## src/rtl/decode_lookup.sv

```systemverilog
`default_nettype none
// ============================================================================
// Module   : decode_lookup
// Purpose  : Reverse lookup array_code -> in-scope metadata handle over a small
//            write-loaded table, scanning one cell per clock.
// Revision : 1.0
// ============================================================================
module decode_lookup #(
    parameter int  NUM_CELLS = 8,
    parameter int  WIDTH     = 8,
    parameter int  MAX_META  = 7,
    localparam int c_slot_w  = $clog2(NUM_CELLS)
) (
    input  logic                clk,
    input  logic                reset,
    input  logic                wr_en,
    input  logic [c_slot_w-1:0] wr_slot,
    input  logic                wr_arrDef,
    input  logic [WIDTH-1:0]    wr_handle,
    input  logic [WIDTH-1:0]    wr_array_code,
    input  logic                req_valid,
    output logic                req_ready,
    input  logic [WIDTH-1:0]    req_code,
    output logic                resp_valid,
    input  logic                resp_ready,
    output logic                resultBool,
    output logic [WIDTH-1:0]    resultMetadata,
    output logic [c_slot_w-1:0] resultSlot,
    output logic                isMetadata
);

    localparam logic [WIDTH-1:0]    c_max_meta = WIDTH'(MAX_META);
    localparam logic [c_slot_w-1:0] c_last_idx = c_slot_w'(NUM_CELLS - 1);

    typedef enum logic [1:0] {
        S_IDLE = 2'd0,
        S_SCAN = 2'd1,
        S_RESP = 2'd2
    } state_t;

    logic [NUM_CELLS-1:0] r_arr_def;
    logic [WIDTH-1:0]     r_handle [NUM_CELLS];
    logic [WIDTH-1:0]     r_code   [NUM_CELLS];

    state_t               r_state;
    logic [c_slot_w-1:0]  r_idx;
    logic [WIDTH-1:0]     r_req_code;
    logic                 r_req_ready;
    logic                 r_resp_valid;
    logic                 r_result_bool;
    logic [WIDTH-1:0]     r_result_meta;
    logic [c_slot_w-1:0]  r_result_slot;

    logic                 w_match;
    logic                 w_last;

    // Only the valid bits need clearing; stale handle/code are masked by them.
    always_ff @(posedge clk) begin
        if (reset) begin
            r_arr_def <= '0;
        end else if (wr_en) begin
            r_arr_def[wr_slot] <= wr_arrDef;
            r_handle[wr_slot]  <= wr_handle;
            r_code[wr_slot]    <= wr_array_code;
        end
    end

    // Reads the pre-write table contents, so a same-cycle write to r_idx is not seen.
    assign w_match = r_arr_def[r_idx]
                   && (r_code[r_idx] == r_req_code)
                   && (r_handle[r_idx] <= c_max_meta);
    assign w_last  = (r_idx == c_last_idx);

    always_ff @(posedge clk) begin
        if (reset) begin
            r_state       <= S_IDLE;
            r_idx         <= '0;
            r_req_code    <= '0;
            r_req_ready   <= 1'b1;
            r_resp_valid  <= 1'b0;
            r_result_bool <= 1'b0;
            r_result_meta <= '0;
            r_result_slot <= '0;
        end else begin
            case (r_state)
                S_IDLE: begin
                    if (req_valid) begin
                        r_req_code  <= req_code;
                        r_idx       <= '0;
                        r_req_ready <= 1'b0;
                        r_state     <= S_SCAN;
                    end
                end
                S_SCAN: begin
                    if (w_match) begin
                        r_result_bool <= 1'b1;
                        r_result_meta <= r_handle[r_idx];
                        r_result_slot <= r_idx;
                        r_resp_valid  <= 1'b1;
                        r_state       <= S_RESP;
                    end else if (w_last) begin
                        r_result_bool <= 1'b0;
                        r_result_meta <= '0;
                        r_result_slot <= '0;
                        r_resp_valid  <= 1'b1;
                        r_state       <= S_RESP;
                    end else begin
                        r_idx <= r_idx + c_slot_w'(1);
                    end
                end
                S_RESP: begin
                    if (resp_ready) begin
                        r_resp_valid <= 1'b0;
                        r_req_ready  <= 1'b1;
                        r_state      <= S_IDLE;
                    end
                end
                default: begin
                    r_resp_valid <= 1'b0;
                    r_req_ready  <= 1'b1;
                    r_state      <= S_IDLE;
                end
            endcase
        end
    end

    assign req_ready      = r_req_ready;
    assign resp_valid     = r_resp_valid;
    assign resultBool     = r_result_bool;
    assign isMetadata     = r_result_bool;
    assign resultMetadata = r_result_meta;
    assign resultSlot     = r_result_slot;

endmodule
`default_nettype wire

```

## config.mk

```make
export PLATFORM = asap7
export DESIGN_NAME = decode_lookup
export DESIGN_NICKNAME = d
export VERILOG_FILES = /design/src/rtl/decode_lookup.sv
export SDC_FILE = /design/constraint.sdc
export NUM_CORES = 1
export LEC_CHECK = 0
export BUFFER_PORTS_ARGS = -buffer_cell BUFx2_ASAP7_75t_R
export CAP_MARGIN = 10
export CORE_ASPECT_RATIO = 1.75
export CORE_MARGIN = 1
export CORE_UTILIZATION = 55
export CORNER = BC
export CTS_CLUSTER_SIZE = 8
export DETAILED_ROUTE_END_ITERATION = 16
export PLACE_DENSITY_LB_ADDON = 0.3
export RECOVER_POWER = 25
export SYNTH_ARGS = -nofsm -noshare
export SYNTH_HDL_FRONTEND = slang
export SYNTH_SLANG_ARGS = --single-unit
```

## constraint.sdc

```tcl
# times in ps, capacitances in fF
create_clock -name clk -period 500 [get_ports clk]
set_input_delay 75 -clock clk [delete_from_list [all_inputs] [get_ports clk]]
set_output_delay 75 -clock clk [all_outputs]
set_load 1 [all_outputs]
```

After elaboration in Yosys (flattened, before gate mapping) --
Memories as Yosys holds them, arrays and structs flattened. A register that Yosys moved wholly into a read port is not among the register bits. Cells that the tools add are included.
Storage, ports and cells: bits in writable memories 128, memories kept 2, bits in read-only memories 0, latch bits 0, bits in registers 35, word-level logic and storage cells 73
Cells by class: mux-type cells 34, reductions and logical operators 12, bitwise operators 2, divide/modulo/power cells 0, $add $sub $neg 1, shift operators 0, multiply operators 0, $lt $le $gt $ge 4, eq/ne operators 9
Memories:
- r_code | depth 8, width 8, rd ports 1, clocked after memory_dff 1, write ports 1, line 43 | logic [WIDTH-1:0] r_code [NUM_CELLS];
- r_handle | depth 8, width 8, rd ports 1, clocked after memory_dff 1, write ports 1, line 42 | logic [WIDTH-1:0] r_handle [NUM_CELLS];
Operator list (count):
- 2-to-1 mux 3 bit | 9
- 2-to-1 mux 8 bit | 2
- 2-to-1 mux 1 bit | 12
- AND reduction 3 bit | 3
- bitwise mux 8 bit | 1
- == test 8 bit | 1
- <= comparator 8 x 3 -> 1 bit (second input constant) | 1
- less-than comparator 3 x 4 -> 1 bit (second input constant) | 2
- 2-to-1 mux 2 bit | 4
- != test 2 bit (second input constant) | 4
- one-hot mux 1 bit (3 select lines) | 2
- one-hot mux 2 bit (3 select lines) | 1
- one-hot mux 3 bit (2 select lines) | 1
- AND reduction 2 bit | 2
- AND reduction 4 bit | 1
- nonzero test 2 bit | 2
- adder 3 x 1 -> 3 bit (second input constant) | 1
- binary-select mux 1 bit (select 3 bit) | 1
- demux 1 bit (select 3 bit) | 1
- == test 3 bit (second input constant) | 1
- greater-or-equal comparator 3 x 1 -> 1 bit (second input constant) | 1
- logical AND 1 bit | 3
- != test 3 bit (second input constant) | 1
- == test 2 x 1 -> 1 bit (second input constant) | 1
- 3 further kinds | 4

Logic depth before layout (Yosys ltp) --
Gate-level depths: netlist of the first run.
depth in word-level cells 8, mapped depth 10

Worst setup path before layout of the first run --
No wires, ideal clock.
path type reg2reg, from register (tool-made name), to register (tool-made name), setup time 13.7 ps, cell stages (with the launch flop) 11, arrival 257.6 ps, slack 228.7 ps, clock period less this slack 271.3 ps, data required time 486.3 ps, cell sequence DFFHQNx1 -> BUFx6f -> BUFx12f -> NAND2x1 -> OA211x2 -> OR3x1 -> AO33x2 -> OR5x1 -> OR4x1 -> AO21x1 -> AOI21x1

==> results.sh, run 1 <==
export IMPL_outcome="complete, no violations"
export IMPL_cts_tree="built"
export IMPL_m2Wirelength_um=757
export IMPL_path_depth=9
export IMPL_whs_endpoint="r_req_code[6]$_SDFFE_PP0P_"
export IMPL_tightestPinTransition_ps=238.9
export IMPL_slew_limit_headroom_pct=25.36
export IMPL_critical_path_endpoint_type="flip-flop"
export IMPL_maximum_clock_skew_at_final_layout_ps=4.646
export IMPL_post_synth_fa_ha_maj_area_fraction_pct=0
export IMPL_timing_max_cap_violations=0
export IMPL_setup_worst_path_start_class="flip-flop"
export IMPL_cell_area_after_synthesis_um2=109.7
export IMPL_floorplan_core_area_um2=195.3
export IMPL_drtIter0Drc=129
export IMPL_clkSinkCount=161
export IMPL_post_cts_gate_resize_count=0
export IMPL_synthCells=834
export IMPL_synthSimpleGateAreaFrac_pct=23.18
export IMPL_net_count_reported_at_finish=880
export IMPL_clk_path_buf_depth=2
export IMPL_synth_warning_count=1
export IMPL_worst_case_register_to_register_setup_slack_ps=140
export IMPL_syn_mean_instance_area_um2=0.1316
export IMPL_layout_commonest_cell="DFFHQNx1_ASAP7_75t_R"
export IMPL_first_pass_iters=4
export IMPL_path_class="flip-flop to flip-flop"
export IMPL_worst_path_dominant_cell_family="simple AND/OR/NAND/NOR gates"
export IMPL_final_setup_tns_ps=0
export IMPL_globalRouteTotalUtil_pct=10.41
export IMPL_synth_comb_area_leader="compound AO/OA/AOI/OAI gates"
export IMPL_hold_start="req_code[6]"
export IMPL_crit_required_ps=551
export IMPL_period_minus_slack_ps=360.4
export IMPL_grt_start_max_net_pins=42
export IMPL_critical_path_slowest_cell="DFFHQNx2_ASAP7_75t_R"
export IMPL_multi_input_area_um2=55.86
export IMPL_hold_viol=0
export IMPL_final_core_utilization_pct=60.94
export IMPL_detail_route_wl_per_cell_um=2.233
export IMPL_fillers=1003
export IMPL_reg2reg_depth=9
export IMPL_count_of_standard_cell_rows=68
export IMPL_source_to_sink_clock_delay_at_the_later_pin_of_the_worst_skew_pair_ps=66
export IMPL_place_inst=964
export IMPL_cts_setup_buffers=0
export IMPL_syn_to_final_growth_pct=8.491
export IMPL_io_buffer_count=42
export IMPL_postSynthRegisterBits=161
export IMPL_max_freq_mhz=2775
export IMPL_crit_path_cell_trace="BUFx6f > NAND2x1 > OA211x2 > OR3x1 > AO33x2 > OR5x1 > OR4x1 > AO21x1 > AOI21x1"
export IMPL_critPathArrivalTime_ps=411
export IMPL_vias_per_cell=7.389
export IMPL_floorplan_initialDensity_pct=56.17
export IMPL_place_congestion=0.5720
export IMPL_route_final_wire_length_um=2224
export IMPL_cts_root_buf="BUFx4_ASAP7_75t_R"
export IMPL_final_setup_viol_count=0
export IMPL_fin_crit_sh_pct=72.08
export IMPL_ys_types=35
export IMPL_dr_total_vias=7359
export IMPL_htreeDepth=4
export IMPL_cp_buffers_inverters=1
export IMPL_synth_xor_area_share_pct=0
export IMPL_chipHeight_um=20.68
export IMPL_first_pass_grt_wire_length_um=3498
export IMPL_detailedPlacementHpwl_um=1551
export IMPL_design_power_total_mw=1.594
export IMPL_overflow=0
export IMPL_mostFrequentLayoutCells="DFFHQNx1_ASAP7_75t_R, AO21x1_ASAP7_75t_R, NAND2x1_ASAP7_75t_R"
export IMPL_total_inserted_antenna_cells=0
export IMPL_grt_setup_unrepaired="false"
export IMPL_m3_wirelength_um=1229
export IMPL_p_leak_nw=71.37
export IMPL_worstHoldPathType="input port to flip-flop"
export IMPL_register_area_um2=46.96
export IMPL_min_path_cells=2
export IMPL_critical_path_max_stage_delay_ps=85
export IMPL_layout_cells_non_filler=996
export IMPL_first_global_vias=6958
export IMPL_io_pin_count=48
export IMPL_synth_compound_area_share_pct=27.73
export IMPL_cts_hold_buffers=0
export IMPL_detailroute_wirelength_m4_um=143
export IMPL_chipWidth_um=12.68
export IMPL_clk_transition_reported_paths_ps=14
export IMPL_cts_buffers=17
export IMPL_worstPathMaxFanout=41
export IMPL_reg2reg_to="r_idx[0]$_SDFFE_PP0P_"
export IMPL_synth_yosys_seq_area_share_pct=42.79
export IMPL_drc_errors=0
export IMPL_final_layout_size_suffix_gt1_share_pct=29.42
export IMPL_vdd_ir_drop_max_uv=5521
export IMPL_timing_hold_ws_ps=30.35
export IMPL_fp_dieArea_um2=262.2
export IMPL_drv_slew=0
export IMPL_antenna_violating_nets_post_route=0
export IMPL_pwr_density_cell_nw_per_um2=13390
## per-layer routing
layer  global-route usage (%)  up-vias  share of wire [%]
M6                          0        0                  0
M5                      3.703        2                4.2
M4                      2.629       79                6.4
M3                      23.48      364                 55
M1                          -     2908                  -
M7                          0        -                  0
M2                      20.36     4006                 34
## power breakdown
group          internal (mW)  total, mW  switching (mW)
registers              0.645      0.719          0.0744
clock network          0.317      0.517           0.200
logic                  0.208      0.358           0.149
total                   1.17       1.59           0.424
## registers in the layout, indices dropped and copies added, names as in the netlist, named ones only
| register | cells |
|---|---|
| resp_valid | 1 |
| r_arr_def | 8 |
| resultSlot | 3 |
| r_state | 2 |
| req_ready | 1 |
| r_handle | 64 |
| resultMetadata | 3 |
| isMetadata | 1 |
| r_code | 64 |
| r_idx | 3 |
| r_req_code | 8 |
## through the flow
step,worst slack [ps],instance area (µm²)
after global placement,145.4,112.9
after detailed placement,139.9,112.9
after CTS,155.7,119.0
after floorplan,228.7,109.9
final,139.6,119.0
after global routing,136.4,119.0
## logic make-up after synthesis
kind of cell | after synthesis
flops | 161
buf+inv | 111
compound gates | 283
other cells | 1
simple gates | 278
## synthesized netlist by cell type
cell	count	area share (%)
AOI22x1_ASAP7_75t_R	2	0.27
OAI21x1_ASAP7_75t_R	15	1.6
AO33x2_ASAP7_75t_R	5	0.66
AO31x2_ASAP7_75t_R	1	0.21
AO21x1_ASAP7_75t_R	102	8.1
NAND3x1_ASAP7_75t_R	3	0.44
AND3x1_ASAP7_75t_R	10	0.80
OA211x2_ASAP7_75t_R	44	4.7
NOR2x1_ASAP7_75t_R	70	5.6
AO32x1_ASAP7_75t_R	2	0.21
OR2x2_ASAP7_75t_R	10	0.80
AO211x2_ASAP7_75t_R	4	0.85
OR4x1_ASAP7_75t_R	9	0.84
AO22x1_ASAP7_75t_R	2	0.24
OR3x1_ASAP7_75t_R	33	2.6
NAND2x1_ASAP7_75t_R	100	8.0
AND4x2_ASAP7_75t_R	1	0.11
DFFHQNx1_ASAP7_75t_R	161	43
AND5x1_ASAP7_75t_R	7	0.74
BUFx6f_ASAP7_75t_R	2	0.27
OA21x2_ASAP7_75t_R	83	7.7
AND4x1_ASAP7_75t_R	6	0.56
BUFx12f_ASAP7_75t_R	1	0.24
NOR3x1_ASAP7_75t_R	4	0.58
TIELOx1_ASAP7_75t_R	1	0.040
INVx2_ASAP7_75t_R	1	0.053
OA33x2_ASAP7_75t_R	2	0.27
OAI22x1_ASAP7_75t_R	1	0.13
AND2x2_ASAP7_75t_R	21	1.7
OR5x1_ASAP7_75t_R	3	0.32
INVx1_ASAP7_75t_R	53	2.1
BUFx2_ASAP7_75t_R	54	3.6
AOI211x1_ASAP7_75t_R	12	1.9
NOR2x2_ASAP7_75t_R	1	0.13
AOI21x1_ASAP7_75t_R	8	0.85
## cell type report
| class | count | area share (%) |
|---|---|---|
| clock buffers | 25 | 4.581 |
| clock inverters | 7 | 0.5390 |
| inverters | 54 | 1.997 |
| multi-input cells | 561 | 46.93 |
| flip-flops and latches | 161 | 39.45 |
| well taps | 136 | 3.332 |
| tie cells | 5 | 0.1837 |
| repair buffers | 47 | 2.989 |
## worst max-delay path by stage
stage | startpoint | endpoint
floorplan | flip-flop | flip-flop
global placement | reset | r_code[7][4]$_DFFE_PP_
detailed placement | reset | r_code[7][5]$_DFFE_PP_
CTS | flip-flop | r_idx[0]$_SDFFE_PP0P_
global route | flip-flop | isMetadata$_SDFFE_PP0P_
finish | flip-flop | r_idx[0]$_SDFFE_PP0P_
## worst reg2reg max path, stage delays in order, from the launching register on
cell	delay (ps)
DFFHQNx2_ASAP7_75t_R	85
BUFx6f_ASAP7_75t_R	39
NAND2x1_ASAP7_75t_R	34
OA211x2_ASAP7_75t_R	34
OR3x1_ASAP7_75t_R	22
AO33x2_ASAP7_75t_R	29
OR5x1_ASAP7_75t_R	34
OR4x1_ASAP7_75t_R	37
AO21x1_ASAP7_75t_R	22
AOI21x1_ASAP7_75t_R	10
No activity file was read; power rests on OpenSTA's default activity.
==> run 2: changes to the inputs <==
==> constraint.sdc (replaced) <==
# times in ps, capacitances in fF
create_clock -name clk -period 350 [get_ports clk]
set_input_delay 52.5 -clock clk [delete_from_list [all_inputs] [get_ports clk]]
set_output_delay 52.5 -clock clk [all_outputs]
set_load 1 [all_outputs]
==> run 2 against run 1 <==
Compared with the run above: clock skew fell by 0.39 ps; clock-buffer cell count did not move; design area up 1.4%; critical path depth is the same; clock power is 46% higher; register-to-register slack worse by 98 ps; sequential power rose by 43%; flip-flop and latch count unchanged; largest power group unchanged.
==> results.sh, run 2 (same netlist as run 1, synthesis figures left out) <==
export IMPL_outcome="complete, no violations"
export IMPL_vias_per_cell=7.369
export IMPL_critical_path_slowest_cell="DFFHQNx2_ASAP7_75t_R"
export IMPL_count_of_standard_cell_rows=68
export IMPL_io_buffer_count=42
export IMPL_critical_path_max_stage_delay_ps=49
export IMPL_clk_transition_reported_paths_ps=13
export IMPL_critPathArrivalTime_ps=357
export IMPL_source_to_sink_clock_delay_at_the_later_pin_of_the_worst_skew_pair_ps=64
export IMPL_place_inst=977
export IMPL_cts_root_buf="BUFx4_ASAP7_75t_R"
export IMPL_first_pass_iters=4
export IMPL_max_freq_mhz=3244
export IMPL_use_m3_pct=24.13
export IMPL_crit_path_cell_trace="BUFx6f > NAND2x1 > OA211x2 > OR3x1 > AO33x2 > OR5x1 > OR4x1 > AO21x1 > AOI21x1"
export IMPL_tightestPinTransition_ps=126.1
export IMPL_clk_path_buf_depth=2
export IMPL_maximum_clock_skew_at_final_layout_ps=4.258
export IMPL_power_sequential_fraction_pct=44.8
export IMPL_place_congestion=0.5785
export IMPL_crit_required_ps=399
export IMPL_cts_buffers=17
export IMPL_drtIter0Drc=161
export IMPL_path_depth=9
export IMPL_power_switching_uw=604.5
export IMPL_reg2reg_depth=9
export IMPL_layout_cells_non_filler=1008
export IMPL_power_share_clock_pct=32.9
export IMPL_drv_slew=0
export IMPL_hold_viol=0
export IMPL_final_layout_size_suffix_gt1_share_pct=30.39
export IMPL_timing_max_cap_violations=0
export IMPL_setup_worst_path_start_class="flip-flop"
export IMPL_io_pin_count=48
export IMPL_layout_commonest_cell="DFFHQNx1_ASAP7_75t_R"
export IMPL_reg_top3="r_code x64, r_handle x64"
export IMPL_chipWidth_um=12.68
export IMPL_cts_setup_buffers=0
export IMPL_power_share_switching_pct=26.31
export IMPL_globalRoutem4Util_pct=2.554
export IMPL_p_leak_nw=73.32
export IMPL_period_minus_slack_ps=308.3
export IMPL_net_count_reported_at_finish=893
export IMPL_detailedPlacementHpwl_um=1617
export IMPL_overflow=0
export IMPL_syn_to_final_growth_pct=9.979
export IMPL_timing_hold_ws_ps=8.120
export IMPL_post_cts_gate_resize_count=0
export IMPL_global_route_peak_usage_layer="M3"
export IMPL_critical_path_endpoint_type="flip-flop"
export IMPL_globalRouteTotalUtil_pct=10.63
export IMPL_slew_limit_headroom_pct=60.59
export IMPL_path_class="flip-flop to flip-flop"
export IMPL_route_final_wire_length_um=2249
export IMPL_grt_start_max_net_pins=33
export IMPL_worst_case_register_to_register_setup_slack_ps=42
export IMPL_p_int_mw=1.693
export IMPL_cts_hold_buffers=0
export IMPL_layout_setup_ws_ps=41.72
export IMPL_first_pass_grt_wire_length_um=3585
export IMPL_grt_setup_unrepaired="false"
export IMPL_vdd_ir_drop_max_uv=9861
export IMPL_clkSinkCount=161
export IMPL_detail_route_wl_per_cell_um=2.231
export IMPL_groute_layer_m2_usage_pct=20.60
export IMPL_worst_path_dominant_cell_family="simple AND/OR/NAND/NOR gates"
export IMPL_final_core_utilization_pct=61.78
export IMPL_total_inserted_antenna_cells=0
export IMPL_mostFrequentLayoutCells="DFFHQNx1_ASAP7_75t_R, AO21x1_ASAP7_75t_R, NAND2x1_ASAP7_75t_R"
export IMPL_cts_tree="built"
export IMPL_worstPathMaxFanout=32
export IMPL_reg2reg_to="r_idx[0]$_SDFFE_PP0P_"
export IMPL_dr_total_vias=7428
export IMPL_cp_buffers_inverters=1
export IMPL_floorplan_initialDensity_pct=56.17
export IMPL_drc_errors=0
export IMPL_first_global_vias=7230
export IMPL_pwr_density_cell_nw_per_um2=19040
export IMPL_p_comb_share_pct=22.3
export IMPL_worstHoldPathType="input port to flip-flop"
export IMPL_chipHeight_um=20.68
export IMPL_final_setup_viol_count=0
export IMPL_antenna_violating_nets_post_route=0
export IMPL_place_worst_setup_slack_ps=54.25
export IMPL_final_setup_tns_ps=0
export IMPL_critical_path_endpoint="r_idx[0]$_SDFFE_PP0P_"
export IMPL_floorplan_core_area_um2=195.3
export IMPL_hold_start="req_code[6]"
export IMPL_fin_crit_sh_pct=88.08
export IMPL_fp_dieArea_um2=262.2
export IMPL_htreeDepth=4
==> run 2: per-layer routing <==
| layer | routed length (µm) | part of all wire [%] |
|---|---|---|
| M7 | 0 | 0 |
| M6 | 0 | 0 |
| M5 | 95 | 4.2 |
| M4 | 143 | 6.4 |
| M3 | 1257 | 56 |
| M2 | 753 | 33 |
==> run 2: cell type report <==
cell class	count	area, µm²
Sequential cell	161	46.96
Clock inverter	6	0.7727
Timing Repair Buffer	60	4.811
Fill cell	1024	74.65
Tap cell	136	3.966
Multi-Input combinational cell	561	55.86
Clock buffer	25	5.701
Inverter	54	2.377
Tie cell	5	0.2187
==> run 2: power by group through the flow <==
stage | clock network, mW | logic, mW | registers [mW]
floorplan | 0 | 0.462 | 1.03
global placement | 0 | 0.500 | 1.05
detailed placement | 0 | 0.508 | 1.05
CTS | 0.761 | 0.511 | 1.03
global route | 0.782 | 0.534 | 1.04
finish | 0.757 | 0.512 | 1.03
==> run 2: worst min path at each step <==
stage,endpoint,depth (start not counted)
after floorplan,req_ready$_SDFFE_PP1P_,1
after global placement,req_ready$_SDFFE_PP1P_,1
after detailed placement,req_ready$_SDFFE_PP1P_,1
after CTS,r_req_code[6]$_SDFFE_PP0P_,2
after global routing,r_req_code[6]$_SDFFE_PP0P_,2
final,r_req_code[6]$_SDFFE_PP0P_,2
==> run 2: stage by stage <==
step | power (mW) | area (µm²)
4_1_cts | 2.301 | 120.8
3_3_place_gp | 1.547 | 114.3
2_1_floorplan | 1.494 | 109.9
3_5_place_dp | 1.557 | 114.3
5_1_grt | 2.352 | 120.7
6_report | 2.298 | 120.7
==> run 3: changes to the inputs <==
--- a/config.mk
+++ b/config.mk
@@ -7,14 +7,14 @@
 export LEC_CHECK = 0
 export BUFFER_PORTS_ARGS = -buffer_cell BUFx2_ASAP7_75t_R
 export CAP_MARGIN = 10
-export CORE_ASPECT_RATIO = 1.75
 export CORE_MARGIN = 1
-export CORE_UTILIZATION = 55
+export CORE_UTILIZATION = 45
 export CORNER = BC
 export CTS_CLUSTER_SIZE = 8
 export DETAILED_ROUTE_END_ITERATION = 16
 export PLACE_DENSITY_LB_ADDON = 0.3
 export RECOVER_POWER = 25
+export REMOVE_ABC_BUFFERS = 1
 export SYNTH_ARGS = -nofsm -noshare
 export SYNTH_HDL_FRONTEND = slang
 export SYNTH_SLANG_ARGS = --single-unit
==> run 3 against run 2 <==
Compared with the run above: register-to-register slack better by 10 ps; fmax is 3.5% higher; final cell count fell by 2.5%; largest cell class unchanged; first-iteration DRC count down 31%; via count down 1.2%; worst setup slack improved by 10 ps.
==> results.sh, run 3 (same netlist as run 1, synthesis figures left out) <==
export IMPL_drtIter0Drc=111
export IMPL_worstPathMaxFanout=17
export IMPL_io_pin_count=48
export IMPL_detail_route_wl_per_cell_um=2.200
export IMPL_reg2reg_depth=8
export IMPL_cts_tree="built"
export IMPL_grt_start_max_net_pins=52
export IMPL_first_global_vias=6477
export IMPL_cts_root_buf="BUFx4_ASAP7_75t_R"
export IMPL_path_class="flip-flop to flip-flop"
export IMPL_floorplan_core_area_um2=239.3
export IMPL_register_area_um2=46.96
export IMPL_critical_path_slowest_cell="OA211x2_ASAP7_75t_R"
export IMPL_place_worst_setup_slack_ps=58.57
export IMPL_syn_to_final_growth_pct=9.541
export IMPL_cts_hold_buffers=0
export IMPL_drc_errors=0
export IMPL_chipHeight_um=17.61
export IMPL_maximum_clock_skew_at_final_layout_ps=5.322
export IMPL_tightestPinTransition_ps=138.7
export IMPL_p_leak_nw=72.50
export IMPL_fin_crit_sh_pct=85.11
export IMPL_crit_required_ps=399
export IMPL_dr_total_vias=7337
export IMPL_fp_dieArea_um2=310.3
export IMPL_worst_path_dominant_cell_family="compound AO/OA/AOI/OAI gates"
export IMPL_source_to_sink_clock_delay_at_the_later_pin_of_the_worst_skew_pair_ps=65
export IMPL_cts_setup_buffers=0
export IMPL_path_depth=8
export IMPL_htreeDepth=4
export IMPL_route_final_wire_length_um=2163
export IMPL_final_layout_size_suffix_gt1_share_pct=30.15
export IMPL_p_comb_share_pct=22.4
export IMPL_globalRouteTotalUtil_pct=8.595
export IMPL_slew_limit_headroom_pct=56.66
export IMPL_chipWidth_um=17.61
export IMPL_clkSinkCount=161
export IMPL_fillers=1247
export IMPL_setup_worst_path_start_class="flip-flop"
export IMPL_timing_max_cap_violations=0
export IMPL_grt_setup_unrepaired="false"
export IMPL_layout_commonest_cell="DFFHQNx1_ASAP7_75t_R"
export IMPL_overflow=0
export IMPL_vias_per_cell=7.464
export IMPL_power_switching_uw=658.1
export IMPL_detailedPlacementHpwl_um=1389
export IMPL_vdd_ir_drop_max_uv=6129
export IMPL_min_path_cells=2
export IMPL_first_pass_iters=4
export IMPL_critPathArrivalTime_ps=347
export IMPL_worstHoldPathType="input port to flip-flop"
export IMPL_total_inserted_antenna_cells=0
export IMPL_clk_transition_reported_paths_ps=15
export IMPL_pwr_density_cell_nw_per_um2=18860
export IMPL_mostFrequentLayoutCells="DFFHQNx1_ASAP7_75t_R, AO21x1_ASAP7_75t_R, NAND2x1_ASAP7_75t_R"
export IMPL_power_sequential_fraction_pct=45.1
export IMPL_p_int_mw=1.609
export IMPL_first_pass_grt_wire_length_um=3375
export IMPL_max_freq_mhz=3357
export IMPL_final_setup_viol_count=0
export IMPL_final_design_area_no_fill_um2=120.2
export IMPL_cp_buffers_inverters=1
export IMPL_period_minus_slack_ps=297.9
export IMPL_post_dp_cell_area_um2=113.2
export IMPL_count_of_standard_cell_rows=57
export IMPL_timing_hold_ws_ps=8.178
export IMPL_drv_slew=0
export IMPL_critical_path_endpoint_type="flip-flop"
export IMPL_multi_input_area_um2=55.86
export IMPL_io_buffer_count=42
export IMPL_power_share_clock_pct=32.5
export IMPL_reg_top3="r_code x64, r_handle x64"
export IMPL_clk_path_buf_depth=2
export IMPL_post_cts_gate_resize_count=0
export IMPL_crit_path_cell_trace="INVx1 > OA211x2 > OR3x1 > AO33x2 > OR5x1 > OR4x1 > AO21x1 > AOI21x1"
export IMPL_floorplan_initialDensity_pct=45.84
export IMPL_hold_viol=0
export IMPL_layout_setup_ws_ps=52.12
export IMPL_antenna_violating_nets_post_route=0
export IMPL_net_count_reported_at_finish=889
export IMPL_outcome="complete, no violations"
export IMPL_cts_buffers=17
export IMPL_power_share_switching_pct=29.03
export IMPL_critical_path_max_stage_delay_ps=44
export IMPL_place_congestion=0.5559
## run 3: power groups by stage
| stage | clock (mW) | sequential, mW | combinational [mW] |
|---|---|---|---|
| CTS | 0.742 | 1.02 | 0.508 |
| finish | 0.737 | 1.02 | 0.508 |
| floorplan | 0 | 1.04 | 0.443 |
| global route | 0.761 | 1.03 | 0.531 |
| detailed placement | 0 | 1.04 | 0.505 |
| global placement | 0 | 1.05 | 0.502 |
## run 3: routing by layer
metal | up-vias | track usage (%) | routed length, µm | share of wire, %
M7 | - | 0 | 0 | 0
M6 | 0 | 0 | 0 | 0
M4 | 38 | 2.429 | 162 | 7.5
M5 | 0 | 1.720 | 31 | 1.4
M1 | 2926 | - | - | -
M2 | 4044 | 21.67 | 973 | 45
M3 | 329 | 16.27 | 996 | 46
## run 3: final timing paths
check                         start                    endpoint  slack (ps)
min reg2reg  req_ready$_SDFFE_PP1P_      req_ready$_SDFFE_PP1P_          35
max                       flip-flop       r_idx[0]$_SDFFE_PP0P_          52
min                     req_code[4]  r_req_code[4]$_SDFFE_PP0P_           8
max reg2reg               flip-flop       r_idx[0]$_SDFFE_PP0P_          52
## run 3: final cells by class
type	instances	area share, %
Tap cell	114	2.766
Sequential cell	161	39.08
Timing Repair Buffer	56	3.652
Clock buffer	20	3.627
Clock inverter	12	2.244
Inverter	54	1.977
Tie cell	5	0.1820
Multi-Input combinational cell	561	46.48
## run 3: through the flow
stage	util, %	TNS, ps	std cells	power [mW]
6_report	50.21	0	983	2.267
3_3_place_gp	47.30	0	951	1.548
5_1_grt	50.21	0	983	2.322
4_1_cts	50.24	0	983	2.274
2_1_floorplan	-	-1436	781	1.484
3_5_place_dp	47.30	0	951	1.549
